## src/rtl/dds_sweep_controller_if.sv

```systemverilog
// Control/status bundle between a sweep sequencer (master) and dds_sweep_controller (slave).
interface dds_sweep_controller_if #(
    parameter int DWELL_W = 24
);
    logic               start;
    logic               abort;
    logic               loop;
    logic [31:0]        start_word;
    logic [31:0]        stop_word;
    logic [31:0]        step;
    logic [DWELL_W-1:0] dwell;
    logic [31:0]        m;
    logic               set;
    logic               en;
    logic               busy;
    logic               done;

    modport master (
        output start, abort, loop, start_word, stop_word, step, dwell,
        input  m, set, en, busy, done
    );

    modport slave (
        input  start, abort, loop, start_word, stop_word, step, dwell,
        output m, set, en, busy, done
    );
endinterface

```

## src/rtl/dds_sweep_controller.sv

```systemverilog
// Steps a DDS tuning word from start_word to stop_word, holding each point for dwell cycles.
// Define SWEEP_BIDIR_EN to build the triangle (up then down) sweep variant.
module dds_sweep_controller #(
    parameter int DWELL_W = 24
) (
    input logic                  clk,
    input logic                  rst_n,
    dds_sweep_controller_if.slave bus
);

    typedef enum logic [2:0] {
        S_IDLE,
        S_LOAD,
        S_SET,
        S_DWELL,
        S_STEP,
        S_FINISH
    } state_t;

    state_t             state, nxt;
    logic [31:0]        m_q, stop_r, step_r;
    logic [DWELL_W-1:0] dwell_r, dcnt, dwell_last;
    logic [32:0]        up_sum;
    logic               up_end, fin;
    logic               set_q, busy_q, done_q;
`ifdef SWEEP_BIDIR_EN
    logic [31:0]        start_r;
    logic               down_q, turn;
`endif

    always_comb begin
        up_sum     = {1'b0, m_q} + {1'b0, step_r};
        // Zero step or an empty/inverted range ends the sweep after the first point
        up_end     = (step_r == '0) || (m_q >= stop_r);
        dwell_last = (dwell_r == '0) ? '0 : dwell_r - DWELL_W'(1);
`ifdef SWEEP_BIDIR_EN
        turn = !down_q && up_end && (step_r != '0) && (start_r < stop_r);
        fin  = down_q ? (m_q <= start_r) : (up_end && !turn);
`else
        fin  = up_end;
`endif
        nxt = state;
        case (state)
            S_IDLE:   if (bus.start) nxt = S_LOAD;
            S_LOAD:   nxt = S_SET;
            S_SET:    nxt = S_DWELL;
            S_DWELL:  if (dcnt == dwell_last) nxt = S_STEP;
            S_STEP:   nxt = fin ? S_FINISH : S_SET;
            S_FINISH: nxt = bus.loop ? S_LOAD : S_IDLE;
            default:  nxt = S_IDLE;
        endcase
        if (bus.abort) nxt = S_IDLE;
    end

    always_ff @(posedge clk or negedge rst_n) begin
        if (!rst_n) begin
            state   <= S_IDLE;
            m_q     <= '0;
            stop_r  <= '0;
            step_r  <= '0;
            dwell_r <= '0;
            dcnt    <= '0;
            set_q   <= 1'b0;
            busy_q  <= 1'b0;
            done_q  <= 1'b0;
`ifdef SWEEP_BIDIR_EN
            start_r <= '0;
            down_q  <= 1'b0;
`endif
        end else begin
            state  <= nxt;
            set_q  <= (nxt == S_SET);
            busy_q <= (nxt != S_IDLE);
            done_q <= (state == S_FINISH) && !bus.loop && !bus.abort;
            // Datapath is frozen on abort so m keeps the last point
            if (!bus.abort) begin
                case (state)
                    S_LOAD: begin
                        m_q     <= bus.start_word;
                        stop_r  <= bus.stop_word;
                        step_r  <= bus.step;
                        dwell_r <= bus.dwell;
`ifdef SWEEP_BIDIR_EN
                        start_r <= bus.start_word;
                        down_q  <= 1'b0;
`endif
                    end
                    S_SET:   dcnt <= '0;
                    S_DWELL: dcnt <= dcnt + DWELL_W'(1);
                    S_STEP: begin
`ifdef SWEEP_BIDIR_EN
                        if (down_q || turn) begin
                            down_q <= 1'b1;
                            m_q    <= (m_q - start_r <= step_r) ? start_r : m_q - step_r;
                        end else
`endif
                        if (!up_end)
                            m_q <= (up_sum >= {1'b0, stop_r}) ? stop_r : up_sum[31:0];
                    end
                    default: ;
                endcase
            end
        end
    end

    assign bus.m    = m_q;
    assign bus.set  = set_q;
    assign bus.en   = busy_q;
    assign bus.busy = busy_q;
    assign bus.done = done_q;

endmodule

```

## src/flat_wrapper.sv

```systemverilog
// flat-port wrapper written by rule: the top's interface ports become plain ports
module dds_sweep_controller_flat 
#(
    parameter int DWELL_W = 24
)
  (clk, rst_n, bus_start, bus_abort, bus_loop, bus_start_word, bus_stop_word, bus_step, bus_dwell, bus_m, bus_set, bus_en, bus_busy, bus_done);
  dds_sweep_controller_if #(.DWELL_W(DWELL_W)) bus_i ();
  input logic clk;
  input logic rst_n;
  input wire logic [$bits(bus_i.start)-1:0] bus_start;
  input wire logic [$bits(bus_i.abort)-1:0] bus_abort;
  input wire logic [$bits(bus_i.loop)-1:0] bus_loop;
  input wire logic [$bits(bus_i.start_word)-1:0] bus_start_word;
  input wire logic [$bits(bus_i.stop_word)-1:0] bus_stop_word;
  input wire logic [$bits(bus_i.step)-1:0] bus_step;
  input wire logic [$bits(bus_i.dwell)-1:0] bus_dwell;
  output wire logic [$bits(bus_i.m)-1:0] bus_m;
  output wire logic [$bits(bus_i.set)-1:0] bus_set;
  output wire logic [$bits(bus_i.en)-1:0] bus_en;
  output wire logic [$bits(bus_i.busy)-1:0] bus_busy;
  output wire logic [$bits(bus_i.done)-1:0] bus_done;
  assign bus_i.start = bus_start;
  assign bus_i.abort = bus_abort;
  assign bus_i.loop = bus_loop;
  assign bus_i.start_word = bus_start_word;
  assign bus_i.stop_word = bus_stop_word;
  assign bus_i.step = bus_step;
  assign bus_i.dwell = bus_dwell;
  assign bus_m = bus_i.m;
  assign bus_set = bus_i.set;
  assign bus_en = bus_i.en;
  assign bus_busy = bus_i.busy;
  assign bus_done = bus_i.done;
  dds_sweep_controller #(.DWELL_W(DWELL_W)) u_core (.clk(clk), .rst_n(rst_n), .bus(bus_i));
endmodule
```

## config.mk

```make
export PLATFORM = asap7
export DESIGN_NAME = dds_sweep_controller_flat
export DESIGN_NICKNAME = d
export VERILOG_FILES = /design/src/rtl/dds_sweep_controller_if.sv /design/src/rtl/dds_sweep_controller.sv /design/src/flat_wrapper.sv
export SDC_FILE = /design/constraint.sdc
export NUM_CORES = 1
export LEC_CHECK = 0
export BUFFER_PORTS_ARGS = -buffer_cell BUFx2_ASAP7_75t_R
export CAP_MARGIN = 20
export CORE_MARGIN = 1
export CORE_UTILIZATION = 50
export CORNER = TC
export DETAILED_ROUTE_END_ITERATION = 12
export PLACE_DENSITY = 0.79
export SETUP_SLACK_MARGIN = 30.0
export SYNTH_ARGS = -nofsm -noshare
export SYNTH_HDL_FRONTEND = slang
export SYNTH_SLANG_ARGS = --single-unit
```

## constraint.sdc

```tcl
# times in ps, capacitances in fF
create_clock -name clk -period 1795 [get_ports clk]
set_input_delay 359 -clock clk [delete_from_list [all_inputs] [get_ports clk]]
set_output_delay 359 -clock clk [all_outputs]
set_load 0.5 [all_outputs]
```

==> impl_metrics.csv, run 1 <==
group,metric,value,unit
status,outcome,"complete, no violations",
cells_and_area,nets,1743,
timing,fin_skew,8.01,ps
cts,tritoncts,"done",
synth,yosysWarnings,1,
critical_path,worstReg2RegEnd,"u_core.bus.m[9]$_DFFE_PN0P_",
timing,fin_tns_setup,0,ps
floorplanning,die_h,21.3,um
routing,viasPerCell,8.04,
routing,num_vias,14246,
routing,ant_nets,0,
placed_design,io_buffers,160,
critical_path,crit_required,1861,ps
routing,drcViolationCount,0,
grt,grt_overflow,0,
critical_path,cp-start-kind,"input pin",
cts,cts-resized-gates,0,
cts,postCtsHoldBufs,0,
floorplanning,start_util,50.5,%
synth,ys_types,43,
timing,fmax,1.22,GHz
synth,synth_top_cell_by_area,"DFFASRHQNx1",
critical_path,reg2regPathDepth,15,
grt,grt_usage,11.5,%
synth,synth_area,187,um^2
timing,finalCritPeriodShare,45.8,%
cells_and_area,syn2layout_area_growth,11.9,%
placed_design,gp_congestion,0.603,
floorplanning,die_area,455,um^2
routing,first_iter_violations,399,
cts,cts_setup_buffers,0,
critical_path,timing.rr.start,"u_core.bus.m[1]$_DFFE_PN0P_",
critical_path,critPathKind,"input pin to flop",
critical_path,arrival,887,ps
cts,insertion_delay,92,ps
timing,rsz0062_at_grt,"false",
floorplanning,row_count,71,
floorplanning,coreArea,370,um^2
cts,clk_pin_slew,17,ps
timing,worstMarginPinSlew,290,ps
floorplanning,die_w,21.3,um
critical_path,crit_path_max_fanout,5,
synth,synth_seq_cells,150,
cells_and_area,antenna_cells,0,
synth,seq_area_frac_synth,30.4,%
synth,synth_top_cell_area_share,30.4,%
cts,cts_made_buffers,17,
timing,maxSlewViolCount,0,
cells_and_area,layout-drive-gt1-share,33.6,%
cts,h-tree-depth,4,
hold_path,min_from,"u_core.dcnt[2]$_DFFE_PN0P_",
hold_path,min_to,"u_core.dcnt[2]$_DFFE_PN0P_",
grt,grt_pass1_wl,6.69,mm
placed_design,hpwl,3.29,mm
cts,cts.sink_count,150,
routing,first_pass_iters,6,
hold_path,hold_path_class,"flop to flop",
synth,async_reset_ff_share,100,%
grt,grt_pass1_vias,12808,
timing,setup_viol,0,
cts,root_buffer,"BUFx4",
cells_and_area,most-common-layout-cells,"BUFx2 (160), AO21x1 (155), DFFASRHQNx1 (150), TIEHIx1 (150), NOR2x1 (104)",
timing,period_minus_slack,821,ps
critical_path,rrSetupSlack,992,ps
flow_run,maxCapViolations,0,
critical_path,cp-end-kind,"flop",
routing,wl_per_cell,2.46,um
synth,synthFlopType,"DFFASRHQNx1",
cells_and_area,fillers,1892,
cells_and_area,final_common_cell,"BUFx2",
grt,grt_max_degree,129,
timing,slew_headroom,9.52,%
timing,hold_viol_final,0,
synth,synth_area_leaders,"DFFASRHQNx1 (30%), AO21x1 (7.3%), XNOR2x2 (6.5%)",
routing,wl,4.36,mm
cts,clock_path_buffers,2,
floorplanning,io_pins,161,
synth,avgSynthCellArea,0.135,um^2
synth,syn_inst,1380,
hold_path,holdPathStages,1,
## per-layer routing
| metal | up-vias | global-route usage (%) | wire (um) | part of all wire (%) |
|---|---|---|---|---|
| M6 | 0 | 0 | 0 | 0 |
| M2 | 7845 | 26.8 | 1550 | 35 |
| M5 | 0 | 2.52 | 109 | 2.5 |
| M3 | 1032 | 23.7 | 2170 | 50 |
| M4 | 147 | 3.11 | 536 | 12 |
| M7 | - | 0 | 0 | 0 |
| M1 | 5222 | - | - | - |
## worst max-delay path, stage by stage
cell,delay [ps]
BUFx2,17
OR3x1,37
OR5x1,66
OR5x1,66
OR5x1,63
OR3x1,44
OR3x1,42
OR3x1,42
OR3x1,46
OR4x1,47
XOR2x2,36
AND2x2,19
## cells in the mapped netlist (19+ instances only)
cell	count
BUFx2	83
NOR2x1	104
AND4x1	33
INVx1	96
XNOR2x2	76
AND3x1	76
OA31x2	34
MAJx2	29
NAND2x1	96
AO221x1	46
AOI21x1	25
OA21x2	38
AND2x2	43
OR2x2	38
AO22x1	19
OR3x1	28
DFFASRHQNx1	150
XOR2x2	52
AO21x1	155
OAI21x1	28
## state kept, by name, indices dropped and copies added (netlist names)
| name | cells |
|---|---|
| u_core.dwell_r | 24 |
| u_core.state | 3 |
| u_core.step_r | 32 |
| u_core.dcnt | 24 |
| u_core.bus.busy | 1 |
| u_core.bus.set | 1 |
| u_core.stop_r | 32 |
| u_core.bus.m | 32 |
| u_core.bus.done | 1 |
## area by class of cell
type                            instances  area (um^2)  share of cell area [%]
Clock buffer                           18         3.44                    1.65
Multi-Input combinational cell       1035          118                    56.5
Sequential cell                       150         56.9                    27.2
Tie cell                              150         6.56                    3.14
Inverter                               97         4.26                    2.04
Clock inverter                         14         3.27                    1.56
Tap cell                              142         4.14                    1.98
Timing Repair Buffer                  166         12.4                    5.93
## worst max-delay path by stage
stage               from  cells after the start                          end  slack [ps]
2_1_floorplan  bus_abort                     11  u_core.dcnt[23]$_DFFE_PN0P_         930
3_3_place_gp   bus_abort                     12  u_core.dcnt[23]$_DFFE_PN0P_         895
3_5_place_dp   bus_abort                     12  u_core.dcnt[23]$_DFFE_PN0P_         890
4_1_cts        bus_abort                     12  u_core.dcnt[23]$_DFFE_PN0P_         980
5_1_grt        bus_abort                     12  u_core.dcnt[23]$_DFFE_PN0P_         971
6_report       bus_abort                     12  u_core.dcnt[23]$_DFFE_PN0P_         974
## stage by stage
step	utilization, %	hold slack [ps]	worst slack [ps]	area (um^2)	std cells
final	56.6	72.0	974	209	1772
after global routing	56.6	72.8	971	209	1772
after CTS	56.6	71.7	980	209	1772
after detailed placement	54.7	72.1	890	202	1740
after global placement	54.7	70.9	895	202	1740
after floorplan	-	67.8	930	193	1529
## cell families after synthesis
family	Yosys count	synth area share, %
AOI/OAI and AO/OA	415	27.3
and+or+nand+nor	462	22.8
buffers and inverters	194	6.33
other	1	0.0234
DFF	150	30.4
adders and majority gates	30	2.15
xor gates and xnor gates	128	11.0
Power of run 1 is left out: the tool's default activity adds up to more than one toggle a clock period on the data nets, which glitch-free logic cannot reach.
==> run 2, diff against run 1 <==
--- a/config.mk
+++ b/config.mk
@@ -11,7 +11,7 @@
 export CORE_UTILIZATION = 50
 export CORNER = TC
 export DETAILED_ROUTE_END_ITERATION = 12
-export PLACE_DENSITY = 0.79
+export PLACE_DENSITY = 0.82
 export SETUP_SLACK_MARGIN = 30.0
 export SYNTH_ARGS = -nofsm -noshare
 export SYNTH_HDL_FRONTEND = slang
==> constraint.sdc (replaced) <==
# times in ps, capacitances in fF
create_clock -name clk -period 740 [get_ports clk]
set_input_delay 148 -clock clk [delete_from_list [all_inputs] [get_ports clk]]
set_output_delay 148 -clock clk [all_outputs]
set_load 0.5 [all_outputs]
==> run 2 against run 1 <==
Non-clock buffer count grew 9. Design area rose by 0.61%. Wire length up 0.73%. Die area unchanged. Sequential cell count unchanged. Worst setup slack got worse by 920 ps. Core utilization is 0.34 points higher. Via count is 0.18% higher. Worst hold slack better by 1.2 ps. Largest cell class unchanged. Highest routed layer unchanged.
==> impl_metrics.csv, run 2 (synthesis results as in run 1) <==
group,metric,value,unit
cells_and_area,layout-drive-gt1-share,33.9,%
timing,rsz0062_at_grt,"false",
floorplanning,io_pins,161,
critical_path,path_depth,15,
cts,tritoncts,"done",
grt,grt_overflow,0,
floorplanning,start_util,50.5,%
timing,period_minus_slack,686,ps
routing,viasPerCell,8.01,
timing,slew_headroom,29.5,%
timing,fmax,1.46,GHz
routing,wl_per_cell,2.46,um
critical_path,critical_path.top_delay_family,"compound AO/OA/AOI/OAI gates",
cells_and_area,nets,1752,
timing,setup_viol,0,
floorplanning,row_count,71,
timing,hold_viol_final,0,
placed_design,gp_congestion,0.599,
cts,cts_made_buffers,17,
cts,insertion_delay,90,ps
routing,wl,4.39,mm
cts,clk_pin_slew,17,ps
critical_path,rrSetupSlack,54,ps
cells_and_area,seqCellArea,56.9,um^2
floorplanning,die_area,455,um^2
routing,ant_nets,0,
timing,fin_skew,7.42,ps
routing,first_iter_violations,395,
grt,grt_usage,11.6,%
critical_path,cp-end-kind,"flop",
routing,first_pass_iters,4,
routing,drcViolationCount,0,
cts,cts.sink_count,150,
cells_and_area,fillers,1864,
timing,worstMarginPinSlew,226,ps
hold_path,hold_path_class,"flop to flop",
critical_path,crit_path_max_fanout,42,
critical_path,crit_end,"u_core.bus.m[16]$_DFFE_PN0P_",
cells_and_area,multi_input_area,118,um^2
critical_path,cpMaxStageDelayCell,"DFFASRHQNx1",
timing,fin_tns_setup,0,ps
critical_path,cp-start-kind,"flop",
cells_and_area,final_common_cell,"BUFx2",
critical_path,crit_start,"u_core.bus.m[1]$_DFFE_PN0P_",
critical_path,cpPeakStageDelay,70,ps
routing,num_vias,14271,
timing,maxSlewViolCount,0,
critical_path,worstReg2RegEnd,"u_core.bus.m[16]$_DFFE_PN0P_",
critical_path,timing.rr.start,"u_core.bus.m[1]$_DFFE_PN0P_",
critical_path,critPathKind,"flop to flop",
critical_path,cpMostUsedCell,"AO221x1",
critical_path,reg2regPathDepth,15,
critical_path,path_cells,"INVx1 -> FAx1 -> MAJx2 -> AOI21x1 -> AO211x2 -> AO221x1 -> AO221x1 -> AO221x1 -> OA211x2 -> AND5x1 -> AND5x1 -> AND3x1 -> BUFx6f -> OA31x2 -> AO221x1",
cells_and_area,antenna_cells,0,
critical_path,crit_required,807,ps
cts,cts_setup_buffers,0,
flow_run,maxCapViolations,0,
floorplanning,coreArea,370,um^2
critical_path,cp.buffers_inverters,2,
grt,grt_pass1_vias,12939,
cts,h-tree-depth,4,
placed_design,hpwl,3.36,mm
floorplanning,die_w,21.3,um
timing,worst_slack,54.4,ps
floorplanning,die_h,21.3,um
cells_and_area,syn2layout_area_growth,12.6,%
cts,cts-resized-gates,0,
grt,grt_max_degree,127,
grt,grt_pass1_wl,6.75,mm
placed_design,place_ws,45.7,ps
status,outcome,"complete, no violations",
cts,clock_path_buffers,2,
cts,root_buffer,"BUFx4",
cts,postCtsHoldBufs,0,
timing,finalCritPeriodShare,92.7,%
critical_path,arrival,753,ps
cells_and_area,most-common-layout-cells,"BUFx2 (159), AO21x1 (155), DFFASRHQNx1 (150), TIEHIx1 (150), NOR2x1 (104)",
placed_design,io_buffers,160,
[run 2: worst min-delay path by stage]
stage	cells after the start	end	start	slack, ps
after floorplan	1	u_core.dcnt[2]$_DFFE_PN0P_	u_core.dcnt[2]$_DFFE_PN0P_	68
after CTS	1	u_core.dcnt[2]$_DFFE_PN0P_	u_core.dcnt[2]$_DFFE_PN0P_	73
after global routing	2	u_core.stop_r[6]$_DFFE_PN0P_	bus_stop_word[6]	70
after global placement	1	u_core.dcnt[2]$_DFFE_PN0P_	u_core.dcnt[2]$_DFFE_PN0P_	71
after detailed placement	1	u_core.dcnt[2]$_DFFE_PN0P_	u_core.dcnt[2]$_DFFE_PN0P_	74
final	1	u_core.dcnt[2]$_DFFE_PN0P_	u_core.dcnt[2]$_DFFE_PN0P_	73
[run 2: metrics by stage]
stage / std cells / hold WS (ps) / util, % / instance area [um^2]
finish: 1781 / 73.2 / 56.9 / 210
global route: 1781 / 70.2 / 56.9 / 210
CTS: 1780 / 73.4 / 56.8 / 210
detailed placement: 1748 / 73.8 / 54.9 / 203
global placement: 1748 / 71.1 / 54.9 / 203
floorplan: 1529 / 67.8 / - / 193
[run 2: cell type report]
class	count	area share [%]
Inverter	97	2.02
Clock buffer	18	1.68
Clock inverter	14	1.54
Timing Repair Buffer	175	6.46
Tap cell	142	1.97
Tie cell	150	3.12
Multi-Input combinational cell	1035	56.2
Sequential cell	150	27.0
[run 2: per-layer routing]
layer | track usage (%) | wire [um] | up-vias
M7 | 0 | 0 | -
M6 | 0 | 0 | 0
M5 | 2.99 | 144 | 0
M4 | 3.63 | 566 | 163
M3 | 23.7 | 2170 | 1029
M2 | 26.3 | 1510 | 7839
M1 | - | - | 5240
Power of run 2 is left out for the same reason.
==> run 3, diff against run 2 <==
--- a/config.mk
+++ b/config.mk
@@ -10,6 +10,7 @@
 export CORE_MARGIN = 1
 export CORE_UTILIZATION = 50
 export CORNER = TC
+export CTS_BUF_LIST = BUFx8_ASAP7_75t_R
 export DETAILED_ROUTE_END_ITERATION = 12
 export PLACE_DENSITY = 0.82
 export SETUP_SLACK_MARGIN = 30.0
==> run 3 against run 2 <==
Register-to-register slack improved by 8 ps. Fmax increased by 1.1%. Die area unchanged. Highest routed layer unchanged. Worst hold slack improved by 0.077 ps.
==> impl_metrics.csv, run 3 (synthesis results as in run 1) <==
group,metric,value,unit
status,outcome,"complete, no violations",
critical_path,cp-start-kind,"flop",
cts,h-tree-depth,4,
grt,top_usage_layer,"M2",
cts,postCtsHoldBufs,0,
timing,fmax,1.47,GHz
routing,drcViolationCount,0,
cells_and_area,syn2layout_area_growth,12.4,%
routing,first_iter_violations,435,
floorplanning,coreArea,370,um^2
floorplanning,die_h,21.3,um
cells_and_area,nets,1752,
timing,worstMarginPinSlew,245,ps
routing,ant_nets,0,
cells_and_area,utilization,56.8,%
critical_path,arrival,724,ps
floorplanning,row_count,71,
placed_design,hpwl,3.36,mm
cts,cts-resized-gates,0,
timing,fin_skew,6.06,ps
cts,cts_made_buffers,17,
cts,clock_path_buffers,2,
cells_and_area,layout-drive-gt1-share,33.9,%
placed_design,placed_area,203,um^2
critical_path,cp-end-kind,"flop",
timing,slew_headroom,23.5,%
critical_path,crit_path_max_fanout,42,
cts,cts.sink_count,150,
cts,clk_pin_slew,18,ps
grt,grt_util_m4,3.54,%
cts,cts_setup_buffers,0,
grt,grt_pass1_wl,6.74,mm
critical_path,critPathKind,"flop to flop",
routing,first_pass_iters,4,
routing,wl,4.39,mm
cells_and_area,final_common_cell,"BUFx2",
grt,grt_overflow,0,
grt,grtUsagem3,23.6,%
routing,num_vias,14308,
cells_and_area,antenna_cells,0,
placed_design,io_buffers,160,
timing,finalCritPeriodShare,91.6,%
placed_design,gp_congestion,0.599,
cts,root_buffer,"BUFx8",
grt,grt_max_degree,127,
floorplanning,die_area,455,um^2
floorplanning,io_pins,161,
cells_and_area,most-common-layout-cells,"BUFx2 (159), AO21x1 (155), DFFASRHQNx1 (150), TIEHIx1 (150), NOR2x1 (104)",
grt,grt_pass1_vias,12893,
timing,fin_tns_setup,0,ps
grt,grt_usage,11.6,%
routing,viasPerCell,8.03,
floorplanning,start_util,50.5,%
cells_and_area,final_cell_area,210,um^2
timing,hold_viol_final,0,
flow_run,maxCapViolations,0,
hold_path,hold_path_class,"flop to flop",
timing,period_minus_slack,678,ps
routing,wl_per_cell,2.46,um
critical_path,crit_required,786,ps
timing,rsz0062_at_grt,"false",
timing,maxSlewViolCount,0,
cts,insertion_delay,67,ps
timing,setup_viol,0,
floorplanning,die_w,21.3,um
cts,tritoncts,"done",
grt,gr-usage-m2,26.4,%
[run 3: cell count changes in the layout (fill, tap and decap cells not counted)]
cell,delta
BUFx10,-16
BUFx4,-1
BUFx8,+17
[run 3: cell type report]
type,instances,area (um^2)
Fill cell,1868,160
Multi-Input combinational cell,1035,118
Sequential cell,150,56.9
Timing Repair Buffer,175,13.6
Tie cell,150,6.56
Inverter,97,4.26
Tap cell,142,4.14
Clock inverter,14,3.24
Clock buffer,18,3.15
[run 3: routing by layer]
| metal | wire length (um) | vias up |
|---|---|---|
| M5 | 142 | 0 |
| M2 | 1500 | 7848 |
| M4 | 582 | 149 |
| M3 | 2160 | 1071 |
| M6 | 0 | 0 |
| M1 | - | 5240 |
| M7 | 0 | - |
[run 3: final timing paths]
kind,start,endpoint,slack (ps),depth (start not counted)
hold reg to reg,u_core.dcnt[2]$_DFFE_PN0P_,u_core.dcnt[2]$_DFFE_PN0P_,73,1
min in group asynchronous,rst_n,u_core.step_r[25]$_DFFE_PN0P_,109,1
setup / recovery,u_core.bus.m[1]$_DFFE_PN0P_,u_core.bus.m[13]$_DFFE_PN0P_,62,15
setup reg to reg,u_core.bus.m[1]$_DFFE_PN0P_,u_core.bus.m[13]$_DFFE_PN0P_,62,15
max in group asynchronous,rst_n,u_core.step_r[11]$_DFFE_PN0P_,469,2
hold / removal,u_core.dcnt[2]$_DFFE_PN0P_,u_core.dcnt[2]$_DFFE_PN0P_,73,1
[run 3: critical path: stages, from the launching register on]
cell	delay (ps)
DFFASRHQNx1	70
INVx1	32
FAx1	41
MAJx2	43
AOI21x1	26
AO211x2	41
AO221x1	35
AO221x1	41
AO221x1	31
OA211x2	26
AND5x1	44
AND5x1	52
AO221x2	39
BUFx6f	45
OA31x2	45
AO221x1	25
[run 3: stage by stage]
stage	cells	setup slack, ps	hold WS, ps
after floorplan	1529	86.1	67.8
after global placement	1748	52.3	71.1
after detailed placement	1748	45.7	73.8
after CTS	1780	73.8	73.4
after global routing	1781	45.9	77.6
final	1781	62.0	73.3
Power of run 3 is left out for the same reason.
